$ cat src/rtl/snitch_hwpe_arb_pkg.sv
// Shared types and helpers for the HWPE TCDM round-robin arbiter.
package snitch_hwpe_arb_pkg;

  typedef logic [31:0] perf_cnt_t;
  localparam perf_cnt_t PerfCntMax = 32'hFFFF_FFFF;

  // Requester index width; at least one bit even for degenerate counts.
  function automatic int unsigned idx_width(input int unsigned n);
    return (n > 1) ? $clog2(n) : 1;
  endfunction

endpackage

$ cat src/rtl/fifo_v3.sv
// In-order ID queue: port-compatible subset of common_cells fifo_v3 (no fall-through).
module fifo_v3 #(
  parameter int unsigned DATA_WIDTH = 1,
  parameter int unsigned DEPTH      = 4
) (
  input  logic                  clk_i,
  input  logic                  rst_ni,
  input  logic                  flush_i,
  output logic                  full_o,
  output logic                  empty_o,
  input  logic [DATA_WIDTH-1:0] data_i,
  input  logic                  push_i,
  output logic [DATA_WIDTH-1:0] data_o,
  input  logic                  pop_i
);

  localparam int unsigned PtrW = (DEPTH > 1) ? $clog2(DEPTH) : 1;

  logic [DEPTH-1:0][DATA_WIDTH-1:0] mem_q;
  logic [PtrW-1:0]                  wr_q, rd_q;
  logic [PtrW:0]                    cnt_q;
  logic                             do_push, do_pop;

  assign full_o  = (cnt_q == (PtrW+1)'(DEPTH));
  assign empty_o = (cnt_q == '0);
  assign do_push = push_i & ~full_o;
  assign do_pop  = pop_i & ~empty_o;
  assign data_o  = mem_q[rd_q];

  function automatic logic [PtrW-1:0] ptr_inc(input logic [PtrW-1:0] p);
    return (p == PtrW'(DEPTH - 1)) ? '0 : p + 1'b1;
  endfunction

  always_ff @(posedge clk_i or negedge rst_ni) begin
    if (!rst_ni) begin
      mem_q <= '0;
      wr_q  <= '0;
      rd_q  <= '0;
      cnt_q <= '0;
    end else if (flush_i) begin
      wr_q  <= '0;
      rd_q  <= '0;
      cnt_q <= '0;
    end else begin
      if (do_push) begin
        mem_q[wr_q] <= data_i;
        wr_q        <= ptr_inc(wr_q);
      end
      if (do_pop) rd_q <= ptr_inc(rd_q);
      case ({do_push, do_pop})
        2'b10:   cnt_q <= cnt_q + 1'b1;
        2'b01:   cnt_q <= cnt_q - 1'b1;
        default: cnt_q <= cnt_q;
      endcase
    end
  end

endmodule

$ cat src/rtl/snitch_hwpe_rr_sel.sv
// Round-robin winner selection with a lock that holds the presented index while stalled.
module snitch_hwpe_rr_sel
  import snitch_hwpe_arb_pkg::*;
#(
  parameter int unsigned NrReq = 2,
  parameter int unsigned IdxW  = idx_width(NrReq)
) (
  input  logic             clk_i,
  input  logic             rst_ni,
  input  logic             clear_i,
  input  logic [NrReq-1:0] req_i,
  input  logic             stall_i,
  input  logic             hs_i,
  output logic             valid_o,
  output logic [NrReq-1:0] onehot_o,
  output logic [IdxW-1:0]  idx_o
);

  logic [IdxW-1:0] rr_q, lock_idx_q, rr_idx;
  logic            lock_q, rr_found;

  // First requester at or above the pointer, else first from index 0.
  always_comb begin
    rr_idx   = rr_q;
    rr_found = 1'b0;
    for (int unsigned j = 0; j < NrReq; j++) begin
      if (!rr_found && req_i[j] && (IdxW'(j) >= rr_q)) begin
        rr_found = 1'b1;
        rr_idx   = IdxW'(j);
      end
    end
    for (int unsigned j = 0; j < NrReq; j++) begin
      if (!rr_found && req_i[j]) begin
        rr_found = 1'b1;
        rr_idx   = IdxW'(j);
      end
    end
  end

  assign idx_o    = lock_q ? lock_idx_q : rr_idx;
  assign valid_o  = lock_q ? req_i[lock_idx_q] : rr_found;
  assign onehot_o = valid_o ? (NrReq'(1) << idx_o) : '0;

  always_ff @(posedge clk_i or negedge rst_ni) begin
    if (!rst_ni) begin
      rr_q       <= '0;
      lock_q     <= 1'b0;
      lock_idx_q <= '0;
    end else if (clear_i) begin
      rr_q       <= '0;
      lock_q     <= 1'b0;
      lock_idx_q <= '0;
    end else begin
      lock_q <= stall_i;
      if (stall_i) lock_idx_q <= idx_o;
      if (hs_i) rr_q <= (idx_o == IdxW'(NrReq - 1)) ? '0 : idx_o + 1'b1;
    end
  end

endmodule

$ cat src/rtl/snitch_hwpe_tcdm_arbiter.sv
// Round-robin arbiter sharing one HWPE TCDM port; in-order ID queue routes responses.
// Optional perf counters: define SNITCH_HWPE_TCDM_ARB_PERF_EN.
module snitch_hwpe_tcdm_arbiter
  import snitch_hwpe_arb_pkg::*;
#(
  parameter int unsigned NrReq          = 2,
  parameter int unsigned AddrWidth      = 32,
  parameter int unsigned DataWidth      = 256,
  parameter int unsigned MaxOutstanding = 4
) (
  input  logic                                  clk_i,
  input  logic                                  rst_ni,
  input  logic                                  clear_i,
  input  logic [NrReq-1:0]                      in_req_i,
  output logic [NrReq-1:0]                      in_gnt_o,
  input  logic [NrReq-1:0][AddrWidth-1:0]       in_add_i,
  input  logic [NrReq-1:0]                      in_wen_i,
  input  logic [NrReq-1:0][DataWidth/8-1:0]     in_be_i,
  input  logic [NrReq-1:0][DataWidth-1:0]       in_data_i,
  output logic [NrReq-1:0]                      in_r_valid_o,
  output logic [DataWidth-1:0]                  in_r_data_o,
  output logic                                  out_req_o,
  input  logic                                  out_gnt_i,
  output logic [AddrWidth-1:0]                  out_add_o,
  output logic                                  out_wen_o,
  output logic [DataWidth/8-1:0]                out_be_o,
  output logic [DataWidth-1:0]                  out_data_o,
  input  logic                                  out_r_valid_i,
  input  logic [DataWidth-1:0]                  out_r_data_i,
  output logic                                  err_o,
  output perf_cnt_t [NrReq-1:0]                 perf_gnt_o,
  output perf_cnt_t [NrReq-1:0]                 perf_stall_o
);

  localparam int unsigned IdxW = idx_width(NrReq);
  typedef logic [IdxW-1:0] idx_t;

  logic             any_req, hs, stall, pop;
  logic             q_full, q_empty;
  logic [NrReq-1:0] win_oh;
  idx_t             win_idx, head;
  logic             err_q;

  snitch_hwpe_rr_sel #(
    .NrReq (NrReq),
    .IdxW  (IdxW)
  ) i_rr_sel (
    .clk_i    (clk_i),
    .rst_ni   (rst_ni),
    .clear_i  (clear_i),
    .req_i    (in_req_i),
    .stall_i  (stall),
    .hs_i     (hs),
    .valid_o  (any_req),
    .onehot_o (win_oh),
    .idx_o    (win_idx)
  );

  // Full queue blocks the request outright; a same-cycle pop does not free a slot.
  assign out_req_o = any_req & ~q_full & ~clear_i;
  assign hs        = out_req_o & out_gnt_i;
  assign stall     = out_req_o & ~out_gnt_i;
  assign in_gnt_o  = win_oh & {NrReq{hs}};

  assign out_add_o  = any_req ? in_add_i[win_idx]  : '0;
  assign out_wen_o  = any_req ? in_wen_i[win_idx]  : 1'b0;
  assign out_be_o   = any_req ? in_be_i[win_idx]   : '0;
  assign out_data_o = any_req ? in_data_i[win_idx] : '0;

  fifo_v3 #(
    .DATA_WIDTH (IdxW),
    .DEPTH      (MaxOutstanding)
  ) i_id_queue (
    .clk_i   (clk_i),
    .rst_ni  (rst_ni),
    .flush_i (clear_i),
    .full_o  (q_full),
    .empty_o (q_empty),
    .data_i  (win_idx),
    .push_i  (hs),
    .data_o  (head),
    .pop_i   (pop)
  );

  assign pop          = out_r_valid_i & ~q_empty;
  assign in_r_valid_o = pop ? (NrReq'(1) << head) : '0;
  assign in_r_data_o  = out_r_data_i;

  // A response with nothing outstanding means state was lost (e.g. reset mid-flight).
  always_ff @(posedge clk_i or negedge rst_ni) begin
    if (!rst_ni)                      err_q <= 1'b0;
    else if (clear_i)                 err_q <= 1'b0;
    else if (out_r_valid_i & q_empty) err_q <= 1'b1;
  end
  assign err_o = err_q;

`ifdef SNITCH_HWPE_TCDM_ARB_PERF_EN
  for (genvar i = 0; i < NrReq; i++) begin : gen_perf
    perf_cnt_t gnt_q, stall_q;
    always_ff @(posedge clk_i or negedge rst_ni) begin
      if (!rst_ni) begin
        gnt_q   <= '0;
        stall_q <= '0;
      end else if (clear_i) begin
        gnt_q   <= '0;
        stall_q <= '0;
      end else begin
        if (in_gnt_o[i] && gnt_q != PerfCntMax) gnt_q <= gnt_q + 1'b1;
        if (in_req_i[i] && !in_gnt_o[i] && stall_q != PerfCntMax) stall_q <= stall_q + 1'b1;
      end
    end
    assign perf_gnt_o[i]   = gnt_q;
    assign perf_stall_o[i] = stall_q;
  end
`else
  assign perf_gnt_o   = '0;
  assign perf_stall_o = '0;
`endif

endmodule

$ cat config.mk
export PLATFORM = ihp-sg13g2
export DESIGN_NAME = snitch_hwpe_tcdm_arbiter
export DESIGN_NICKNAME = d
export VERILOG_FILES = /design/src/rtl/snitch_hwpe_arb_pkg.sv /design/src/rtl/fifo_v3.sv /design/src/rtl/snitch_hwpe_rr_sel.sv /design/src/rtl/snitch_hwpe_tcdm_arbiter.sv
export SDC_FILE = /design/constraint.sdc
export NUM_CORES = 1
export LEC_CHECK = 0
export BUFFER_PORTS_ARGS = -buffer_cell sg13g2_buf_2
export CAP_MARGIN = 10
export CORE_AREA = 20 20 526 529
export CTS_CLUSTER_SIZE = 5
export DETAILED_ROUTE_END_ITERATION = 7
export DIE_AREA = 0 0 546 549
export PLACE_DENSITY = 0.3
export SETUP_SLACK_MARGIN = 0.2
export SYNTH_ARGS = -nofsm -noshare
export SYNTH_HDL_FRONTEND = slang
export SYNTH_SLANG_ARGS = --single-unit
$ cat constraint.sdc
create_clock -name clk_i -period 2.8 [get_ports clk_i]
set_clock_uncertainty 0.05 [all_clocks]
set_input_delay 0.42 -clock clk_i [delete_from_list [all_inputs] [get_ports clk_i]]
set_output_delay 0.42 -clock clk_i [all_outputs]
set_load 0.01 [all_outputs]
### Word-level counts from Yosys, hierarchy flattened

Index checks and enable logic that the tools add are counted.

| operators by class | value |
|---|---|
| $add $sub $neg | 5 |
| order comparisons | 6 |
| equal/unequal tests | 5 |
| shift-type cells | 2 |
| multiplexer cells | 47 |
| bitwise operators | 13 |
| reduce and logical (&&, ||, !) cells | 16 |

Operators by type and width:

| cell | number |
|---|---|
| 2-to-1 mux 256 bit | 3 |
| 2-to-1 mux 32 bit | 6 |
| 2-to-1 mux 1 bit | 25 |
| 2-to-1 mux 2 bit | 8 |
| nonzero test 2 bit | 5 |
| AND 1 bit | 8 |
| == test 2 bit (second input constant) | 3 |
| < comparator 2 x 3 -> 1 bit (second input constant) | 2 |
| one-hot mux 3 bit (2 select lines) | 1 |
| logical AND 1 bit | 5 |
| adder 2 x 1 -> 2 bit (second input constant) | 2 |
| bitwise mux 4 bit | 1 |
| < comparator 1 x 2 -> 1 bit (second input constant) | 2 |
| NOT 1 bit | 4 |
| left shift 1 x 1 -> 2 bit (first input constant) | 2 |
| adder 3 x 1 -> 3 bit (second input constant) | 1 |
| == test 3 bit (second input constant) | 1 |
| logical NOT 1 bit | 3 |
| logical NOT 3 bit | 1 |
| 2-to-1 mux 3 bit | 1 |
| nonzero test 3 bit | 1 |
| subtractor 3 x 1 -> 3 bit (second input constant) | 1 |
| AND 2 bit | 1 |
| binary-select mux 1 bit (select 2 bit) | 1 |
| other kinds (6) | 6 |

| storage, ports and cells | value |
|---|---|
| bits in registers | 15 |
| input port bits | 905 |
| word-level logic and storage cells | 105 |

### Depth between registers and ports, before layout

Gate-level depths: netlist of run 1.

| logic depth | value |
|---|---|
| word-level depth | 20 |
| depth in mapped cells | 9 |
| depth with buffers taken out | 5 |

### Modules after synthesis

Synthesis of run 1 repeated with hierarchy kept, for this count alone.

| unflattened totals | value |
|---|---|
| cell total of the unflattened synthesis | 1,206 |
| area, all modules | 15,083.1 µm² |

By module, submodules not included:

| module | instances | cells an instance | area each (µm²) |
|---|---|---|---|
| snitch_hwpe_tcdm_arbiter | 1 | 1,114 | 13,598.9 |
| fifo_v3 | 1 | 68 | 1,155.7 |
| snitch_hwpe_rr_sel | 1 | 24 | 328.4 |

### Worst setup path before layout of run 1

Ideal clock, no wire load.

| timing path | value |
|---|---|
| path kind | input to output |
| from | in in_req_i[1] |
| to | out out_data_o[106] |
| data arrival time | 1.109 ns |
| path slack | 1.221 ns |
| stages on the path | 9 |
| buffers on the path | 4 |
| cells stage by stage | nand2_1 > nand2_2 > a21o_1 > buf_8 > buf_16 > buf_16 > buf_16 > nand2_2 > a21oi_1 |

| between the ends | value |
|---|---|
| longest elaborated chain between the ends | 12 |
| elaborated cells between the ends (all ways) | 18 |
| classes of those cells | mux (13); reduce/logical (5) |

Ends and longest elaborated chain:

| what | line | source |
|---|---|---|
| from (decl) | snitch_hwpe_tcdm_arbiter.sv:14 | `input logic [NrReq-1:0] in_req_i,` |
| logical AND 1 bit | snitch_hwpe_rr_sel.sv:27 | `if (!rr_found && req_i[j] && (IdxW'(j) >= rr_q)) begin` |
| 2-to-1 mux 1 bit | snitch_hwpe_rr_sel.sv:27 |  |
| logical NOT 1 bit | snitch_hwpe_rr_sel.sv:33 | `if (!rr_found && req_i[j]) begin` |
| logical AND 1 bit | snitch_hwpe_rr_sel.sv:33 |  |
| 2-to-1 mux 1 bit | snitch_hwpe_rr_sel.sv:33 |  |
| logical NOT 1 bit | snitch_hwpe_rr_sel.sv:33 |  |
| logical AND 1 bit | snitch_hwpe_rr_sel.sv:33 |  |
| 2-to-1 mux 1 bit | snitch_hwpe_rr_sel.sv:33 |  |
| 2-to-1 mux 1 bit | snitch_hwpe_rr_sel.sv:40 | `assign idx_o = lock_q ? lock_idx_q : rr_idx;` |
| 2-to-1 mux 256 bit (implied by the code) (2 in series) | snitch_hwpe_tcdm_arbiter.sv:68 | `assign out_data_o = any_req ? in_data_i[win_idx] : '0;` |
| 2-to-1 mux 256 bit (*) | snitch_hwpe_tcdm_arbiter.sv:68 |  |
| to (decl) | snitch_hwpe_tcdm_arbiter.sv:27 | `output logic [DataWidth-1:0] out_data_o,` |

Every way passes the cells marked *; elsewhere a longest branch is shown, timed or not. The select of a mux whose other input is x is not followed.

### Worst setup path in the final report of run 1

| timing path | value |
|---|---|
| from | in in_req_i[1] |
| to | out out_data_o[196] |

The elaborated chain is that of the path after synthesis.

==> impl_metrics.yaml, run 1 <==
setup_path:
  crit_required_ns: 2.33
  critical_path_class: "input port to output port"
  critPathMaxFanout: 8
  arrival_ns: 1.97
  critPathBufInv: 6
  cp_top_family: "buffers and inverters"
  crit_slowest_cell: "a21o_2"
  start_kind: "input port"
  cpPeakStageDelay_ns: 0.25
  crit_chain: "buf_2, nor2_1, nor2_2, a21o_2, buf_8, buf_4, buf_1, buf_1, nand2_2, a21oi_1, buf_2"
  setup.worst_path.end_class: "output port"
sta:
  rsz0062_at_grt: "false"
  drv_fanout: 0
  relSlewSlack: 0.844
  fin_crit_sh: 0.872
  fin_setup_tns_ns: 0
  tightestPinTransition_ns: 0.392
  hold_viol_final: 0
  setup_viol: 0
  fmaxAchievable_mhz: 409
  hold_slack_ns: 0.246
  layout_min_cycle_time_ns: 2.44
  timing.final.ws_setup_ns: 0.358
  maxSlewViolCount: 0
global_routing:
  grt_pass1_wl_mm: 227
  antenna_found_initial: 0
  grt_max_degree: 9
  grt_overflow: 0
  track_usage: 0.0796
  grt_pass1_vias: 13858
clocking:
  clockRootBuffer: "buf_16"
  cts_num_sinks: 15
  cts_buffers: 5
  htreeDepth: 2
  clockBufferDepth: 2
  cts_hold_buffers: 0
  insertion_delay_ns: 0.13
  tritoncts: "built"
  cts.clk_slew.worst_paths_ns: 0.02
synthesis:
  yosysTopAreaCellShare: 0.271
  postSynthRegisterBits: 15
  synth_seq_area_share: 0.0501
  synth_area_leaders: "nand2_1 27%, a21oi_1 20%, buf_1 19%, buf_8 8.2%, nand2_2 7.6%"
  ys_types: 32
  synth_top_flop_cell: "dfrbpq_1"
  avgSynthCellArea_um2: 9.45
  yosysTopAreaCell: "nand2_1"
  yosys_warnings: 1
  synthCells: 1551
  syn_area_um2: 14700
  synth.most_common_cell: "nand2_1"
  synthTopCellsByCount: "547 x nand2_1, 385 x buf_1, 328 x a21oi_1"
pwr:
  power_frac_seq: 0.111
  combPwrFrac: 0.771
  ir_drop_mv: 4.20
  switching_share: 0.524
  power.leakage_nw: 14500
  switching_power_mw: 1.57
  powerDensity_nw_per_um2: 139
  clkPwrFrac: 0.119
  intPower_mw: 1.41
floorplanning:
  die_w_um: 546
  initial_core_util: 0.0577
  fp.coreArea_um2: 254000
  rows: 133
  dieArea_um2: 300000
  num_tap_cells: 0
  die_h_um: 549
  io_pins: 1616
placement:
  io_buffers: 975
  dpl.cell_count: 2361
  preCtsSetupSlack_ns: -0.00489
  place_congestion: 0.679
  dp_hpwl_mm: 187
final_layout:
  drive_gt1_frac: 0.486
  nNetsFinal: 3273
  instances_no_fill: 2367
  final_util: 0.0848
  diodes: 0
  syn2layout_area_growth_pct: 46.9
  fillers: 19887
worst_hold_path:
  hp-class: "register to register"
routing:
  dr.pass1.iters: 4
  vias_per_cell: 5.61
  drt_wl_total_mm: 196
  vias: 13286
  drtIter0Drc: 963
  drc: 0
  post_drt_wl_per_cell_um: 82.7
  ant_nets: 0
status:
  status: "complete, no violations"
flow_run:
  drv_cap: 0
==> per-stage QoR <==
stage | power, mW | cell area [um2]
detailed placement | 2.69 | 21200
floorplan | 1.44 | 15600
global route | 3.23 | 21500
finish | 3.00 | 21500
global placement | 2.71 | 21200
CTS | 3.04 | 21500
==> registers in the layout, indices dropped and copies added, names as in the netlist <==
register,count
i_rr_sel.rr_q,1
i_rr_sel.lock_idx_q,1
i_id_queue.mem_q,4
i_id_queue.rd_q,2
i_id_queue.wr_q,2
err_o,1
i_rr_sel.lock_q,1
i_id_queue.cnt_q,3
==> logic make-up (layout without fill, tap and decap cells) <==
group,Yosys count,in the layout,share of synthesized area
AO/OA/AOI/OAI,339,339,0.211
XOR/XNOR,2,2,0.00198
buffers and inverters,501,1190,0.353
flip-flops,15,15,0.0501
multiplexers,5,5,0.00755
other,1,128,0.000495
AND/OR/NAND/NOR,688,688,0.375
==> timing repair <==
| item | in CTS | in global routing |
|---|---|---|
| setup buffers | 0 | 0 |
| gates resized for setup | 5 | 9 |
| cloned | 0 | 0 |
| setup endpoints to repair | 45 | 53 |
| hold endpoints to repair | 0 | 0 |
==> power by group through the flow <==
stage          clock network, mW  registers, mW  logic (mW)
3_5_place_dp                   0          0.334        2.35
2_1_floorplan                  0          0.329        1.11
6_report                   0.357          0.332        2.31
5_1_grt                    0.357          0.334        2.54
3_3_place_gp                   0          0.334        2.38
4_1_cts                    0.347          0.332        2.36
==> worst min-delay path, cell delays in order, from the launching register on <==
cell and delay (ns):
dfrbpq_1 0.18, a21oi_1 0.05, nor2_1 0.03
==> worst paths after layout <==
kind                                            from                         endpoint  slack, ns  cells past startpoint
hold reg to reg                    err_o$_DFFE_PN0P_                err_o$_DFFE_PN0P_       0.25                      2
max in group asynchronous                     rst_ni  i_id_queue.cnt_q[1]$_DFFE_PN0P_       1.88                      2
setup / recovery                         in_req_i[1]                  out_data_o[196]       0.36                     11
hold / removal                     err_o$_DFFE_PN0P_                err_o$_DFFE_PN0P_       0.25                      2
min in group asynchronous                     rst_ni  i_id_queue.mem_q[2]$_DFFE_PN0P_       0.50                      1
setup reg to reg           i_rr_sel.rr_q$_DFFE_PN0P_        i_rr_sel.rr_q$_DFFE_PN0P_       1.33                      8
==> cell usage in the layout, fill, tap and decap left out, types with 5 or more instances in the layout <==
cell        n
buf_8      10
buf_16     11
nor2b_1     5
nand2_1   546
nor2_1      9
buf_2     998
a21oi_1   318
tielo     128
a21oi_2    11
o21ai_1     6
buf_1     161
buf_4       7
nand2_2   103
dfrbpq_1   15
nand3b_1    6
==> area by class of cell <==
class | count | area (um2) | share of cell area
clock buffers | 5 | 227 | 0.0105
repair buffers | 1182 | 10800 | 0.503
clock inverters | 1 | 5.44 | 0.000253
inverters | 2 | 10.9 | 0.000505
multi-input cells | 1034 | 8800 | 0.409
flip-flops and latches | 15 | 735 | 0.0341
tie cells | 128 | 929 | 0.0431
==> layer usage <==
layer / part of all wire / vias up / global-route usage / wire, um
Metal2: 0.40 / 6676 / 0.146 / 78000
Metal5: 0.0063 / - / 0.00178 / 1230
Metal3: 0.56 / 511 / 0.159 / 109000
Metal1: - / 6055 / - / -
Metal4: 0.038 / 44 / 0.00898 / 7370
(Power assumes the default switching activity.)
==> run 2: changes to the inputs <==
--- a/config.mk
+++ b/config.mk
@@ -11,8 +11,9 @@
 export CTS_CLUSTER_SIZE = 5
 export DETAILED_ROUTE_END_ITERATION = 7
 export DIE_AREA = 0 0 546 549
+export MAX_ROUTING_LAYER = Metal4
 export PLACE_DENSITY = 0.3
-export SETUP_SLACK_MARGIN = 0.2
+export SETUP_SLACK_MARGIN = 0.05
 export SYNTH_ARGS = -nofsm -noshare
 export SYNTH_HDL_FRONTEND = slang
 export SYNTH_SLANG_ARGS = --single-unit
==> run 2 against run 1 <==
Sequential share of layout area barely moved. Maximum frequency barely moved. Utilization barely moved. Flip-flop and latch count did not move. Final cell count fell by 0.13%. Clock power barely moved. Setup slack barely moved. Critical path depth did not move. Count of clock-buffer cells in the layout did not move. Hold slack got worse by 0.013 ns.
==> impl_metrics.yaml, run 2 (synthesis results as in run 1) <==
status:
  status: "complete, no violations"
clocking:
  insertion_delay_ns: 0.14
  clockBufferDepth: 2
  cts_num_sinks: 15
  clockRootBuffer: "buf_16"
  cts_buffers: 5
  cts.clk_slew.worst_paths_ns: 0.02
  tritoncts: "built"
  htreeDepth: 2
final_layout:
  max_flop_register: "i_id_queue.mem_q"
  design_area_um2: 21500
  largest_register_ffs: 4
  drive_gt1_frac: 0.488
  diodes: 0
  final_cell_mix: "1008 x buf_2, 547 x nand2_1, 326 x a21oi_1"
  nNetsFinal: 3270
  syn2layout_area_growth_pct: 46.8
  fillers: 19848
  instances_no_fill: 2364
  top_regs: "i_id_queue.mem_q x4, i_id_queue.cnt_q x3"
  final_common_cell: "buf_2"
routing:
  vias: 13078
  drt_wl_total_mm: 194
  drc: 0
  drtIter0Drc: 775
  post_drt_wl_per_cell_um: 82.2
  dr.pass1.iters: 4
  ant_nets: 0
  vias_per_cell: 5.53
floorplanning:
  io_pins: 1616
  num_tap_cells: 0
  rows: 133
  fp.coreArea_um2: 254000
  initial_core_util: 0.0577
  die_w_um: 546
  die_h_um: 549
  dieArea_um2: 300000
placement:
  io_buffers: 975
  place_congestion: 0.873
  place_area_um2: 21300
  dp_hpwl_mm: 185
  dpl.cell_count: 2358
global_routing:
  grt_overflow: 0
  busiest_layer: "Metal3"
  gr-usage-metal3: 0.161
  grt_pass1_wl_mm: 228
  grt_util_metal2: 0.148
  track_usage: 0.109
  grtUsagemetal4: 0.00523
  grt_max_degree: 9
  grt_pass1_vias: 13973
  antenna_found_initial: 0
sta:
  fmaxAchievable_mhz: 410
  layout_min_cycle_time_ns: 2.44
  fin_setup_tns_ns: 0
  setup_viol: 0
  relSlewSlack: 0.820
  drv_fanout: 0
  maxSlewViolCount: 0
  rsz0062_at_grt: "false"
  fin_crit_sh: 0.872
  tightestPinTransition_ns: 0.451
  hold_viol_final: 0
worst_hold_path:
  hold_path_end: "err_o$_DFFE_PN0P_"
  hp-class: "register to register"
  whs_path_depth: 2
  hold_path_startpoint: "err_o$_DFFE_PN0P_"
setup_path:
  critical_path_class: "input port to output port"
  crit_slowest_cell: "a21o_1"
  r2r-end: "i_rr_sel.rr_q$_DFFE_PN0P_"
  start_kind: "input port"
  reg2reg_from: "i_rr_sel.lock_q$_DFF_PN0_"
  critPathMaxFanout: 8
  rrSetupSlack_ns: 1.24
  crit_chain: "buf_2, nor2_1, nor2_2, a21o_1, buf_8, buf_1, buf_4, buf_1, nand2_2, a21oi_1, buf_2"
  crit_required_ns: 2.33
  r2r_cells: 8
  cpPeakStageDelay_ns: 0.23
  setup.worst_path.end_class: "output port"
  arrival_ns: 1.97
flow_run:
  drv_cap: 0
pwr:
  power.leakage_nw: 14500
  finalPower_mw: 2.97
  ir_drop_mv: 2.09
  powerDensity_nw_per_um2: 138
==> run 2: cell types whose count changed in the layout (fill, tap and decap cells not counted), moves of 2 or more <==
cell / previous run / this run
a21oi_1: 318 / 326
a21oi_2: 11 / 3
buf_1: 161 / 144
buf_2: 998 / 1008
buf_4: 7 / 12
buf_8: 10 / 8
==> run 2: report_power, final <==
group | internal, mW | total [mW] | switching [mW]
logic | 0.842 | 2.28 | 1.44
registers | 0.320 | 0.331 | 0.0116
clock network | 0.260 | 0.356 | 0.0820
total | 1.42 | 2.97 | 1.53
==> run 2: repair_timing <==
| item | 4_1_cts | 5_1_grt |
|---|---|---|
| hold buffers | 0 | 0 |
| resized for setup | 0 | 2 |
| endpoints found under the setup margin | 0 | 2 |
| setup buffers | 0 | 0 |
==> run 2: routing by layer <==
metal,vias up,routed length [um]
Metal1,6044,-
Metal5,-,0
Metal4,0,5230
Metal3,391,110000
Metal2,6643,79000
==> run 2: worst max-delay path: cells and delay by family <==
kind / cells / cell delay [ns]
buf+inv: 6 / 0.91
compound gates: 2 / 0.41
simple gates: 3 / 0.22
==> run 2: layout make-up <==
class,count,area [um2],area share
repair buffers,1179,10900,0.505
multi-input cells,1034,8750,0.406
tie cells,128,929,0.0432
flip-flops and latches,15,735,0.0341
clock buffers,5,227,0.0105
inverters,2,10.9,0.000506
clock inverters,1,5.44,0.000253
==> run 2: worst max path at each step <==
stage / cells past startpoint / slack [ns] / from / end
5_1_grt: 10 / 0.05 / in_req_i[1] / out_add_o[19]
4_1_cts: 10 / 0.16 / in_req_i[1] / out_add_o[19]
2_1_floorplan: 9 / 1.22 / in_req_i[1] / out_data_o[106]
3_3_place_gp: 11 / 0.12 / in_req_i[1] / out_add_o[24]
6_report: 11 / 0.36 / in_req_i[1] / out_data_o[108]
3_5_place_dp: 10 / 0.17 / in_req_i[1] / out_add_o[19]
==> run 2: through the flow <==
stage	hold slack (ns)	setup WS, ns	util
finish	0.234	0.358	0.0847
global route	0.276	0.0505	0.0847
CTS	0.236	0.157	0.0847
detailed placement	0.230	0.175	0.0838
global placement	0.237	0.120	0.0838
floorplan	0.237	1.22	-
==> run 3: changes to the inputs <==
--- a/config.mk
+++ b/config.mk
@@ -12,7 +12,6 @@
 export DETAILED_ROUTE_END_ITERATION = 7
 export DIE_AREA = 0 0 546 549
 export MAX_ROUTING_LAYER = Metal4
-export PLACE_DENSITY = 0.3
 export SETUP_SLACK_MARGIN = 0.05
 export SYNTH_ARGS = -nofsm -noshare
 export SYNTH_HDL_FRONTEND = slang
==> run 3 against run 2 <==
Maximum frequency decreased by 4.0%. Wire length up 0.87%. Sequential share of layout area about the same. Count of clock-buffer cells in the layout did not move.
==> impl_metrics.yaml, run 3 (synthesis results as in run 1) <==
global_routing:
  grt_max_degree: 9
  track_usage: 0.110
  antenna_found_initial: 2
  grt_pass1_wl_mm: 229
  grt_pass1_vias: 13614
  grt_overflow: 0
routing:
  vias_per_cell: 5.96
  post_drt_wl_per_cell_um: 83.1
  vias: 14063
  drtIter0Drc: 1443
  dr.pass1.iters: 5
  ant_nets: 0
  drc: 0
  drt_wl_total_mm: 196
placement:
  place_congestion: 0.997
  dp_hpwl_mm: 188
  preCtsSetupSlack_ns: 0.154
  io_buffers: 975
  place_area_um2: 21600
final_layout:
  largest_register_ffs: 4
  top_regs: "i_id_queue.mem_q x4, i_id_queue.cnt_q x3"
  drive_gt1_frac: 0.479
  nNetsFinal: 3263
  seq_area_um2: 735
  design_area_um2: 21800
  fillers: 19530
  multi_input_area_um2: 8740
  max_flop_register: "i_id_queue.mem_q"
  syn2layout_area_growth_pct: 48.8
  final_cell_mix: "976 x buf_2, 547 x nand2_1, 327 x a21oi_1"
  final_common_cell: "buf_2"
sta:
  fmaxAchievable_mhz: 393
  layout_min_cycle_time_ns: 2.54
  fin_crit_sh: 0.909
  tightestPinTransition_ns: 0.562
  rsz0062_at_grt: "false"
  setup_viol: 0
  drv_fanout: 0
  fin_setup_tns_ns: 0
  hold_viol_final: 0
  maxSlewViolCount: 0
  relSlewSlack: 0.776
  timing.final.ws_setup_ns: 0.256
clocking:
  post_cts_resized: 0
  htreeDepth: 2
  cts.clk_slew.worst_paths_ns: 0.02
  postCtsSetupRepairBufs: 0
  clockRootBuffer: "buf_16"
  cts_num_sinks: 15
  cts_hold_buffers: 0
  tritoncts: "built"
  clockBufferDepth: 2
  insertion_delay_ns: 0.14
  cts_buffers: 5
status:
  status: "complete, no violations"
setup_path:
  critPathMaxFanout: 8
  crit_required_ns: 2.33
  critical_path_class: "input port to output port"
  arrival_ns: 2.07
  start_kind: "input port"
  setup.worst_path.end_class: "output port"
floorplanning:
  die_h_um: 549
  dieArea_um2: 300000
  rows: 133
  fp.coreArea_um2: 254000
  io_pins: 1616
  die_w_um: 546
  initial_core_util: 0.0577
  num_tap_cells: 0
pwr:
  power.leakage_nw: 14600
  ir_drop_mv: 2.38
  powerDensity_nw_per_um2: 142
flow_run:
  drv_cap: 0
worst_hold_path:
  hp-class: "register to register"
## run 3: final cells by class
type | count | share of cell area
antenna | 1 | 0.000249
clock buffer | 5 | 0.0104
clock inverter | 1 | 0.000249
inverter | 2 | 0.000499
multi-input combinational | 1034 | 0.401
sequential | 15 | 0.0337
tie | 128 | 0.0426
timing repair buffer | 1172 | 0.512
## run 3: metal layers
layer / wire length [um] / share of wire / vias to the layer above / global-route usage
Metal2: 79600 / 0.41 / 6952 / 0.155
Metal1: - / - / 6037 / -
Metal3: 101000 / 0.52 / 1074 / 0.146
Metal4: 15400 / 0.079 / 0 / 0.0200
Metal5: 0 / 0 / - / -
## run 3: critical path, cell delays in order
cell and delay [ns]:
buf_2 0.09, nor2_1 0.09, nor2_2 0.05, a21oi_1 0.15, buf_4 0.18, buf_1 0.28, buf_1 0.21, nand2_1 0.08
a21oi_1 0.25, buf_2 0.17, buf_16 0.08
## run 3: report_power, final
part | switching (mW) | internal (mW)
Combinational | 1.53 | 0.889
Clock | 0.0785 | 0.260
Sequential | 0.0134 | 0.320
## run 3: per-stage QoR
stage / utilization / cells / hold WS, ns / total power, mW
floorplan: - / 1678 / 0.237 / 1.44
global placement: 0.0849 / 2351 / 0.226 / 2.80
detailed placement: 0.0849 / 2351 / 0.229 / 2.80
CTS: 0.0858 / 2357 / 0.235 / 3.14
global route: 0.0858 / 2357 / 0.273 / 3.34
finish: 0.0859 / 2358 / 0.234 / 3.10
## run 3: worst paths after layout
path                                                  from                               to  slack, ns  cells past startpoint
setup / recovery                               in_req_i[1]                  out_data_o[158]       0.26                     11
hold / removal                           err_o$_DFFE_PN0P_                err_o$_DFFE_PN0P_       0.23                      2
setup reg to reg           i_id_queue.cnt_q[0]$_DFFE_PN0P_        i_rr_sel.rr_q$_DFFE_PN0P_       1.00                      6
hold reg to reg                          err_o$_DFFE_PN0P_                err_o$_DFFE_PN0P_       0.23                      2
max in group asynchronous                           rst_ni  i_id_queue.cnt_q[2]$_DFFE_PN0P_       1.89                      2
min in group asynchronous                           rst_ni                err_o$_DFFE_PN0P_       0.51                      1
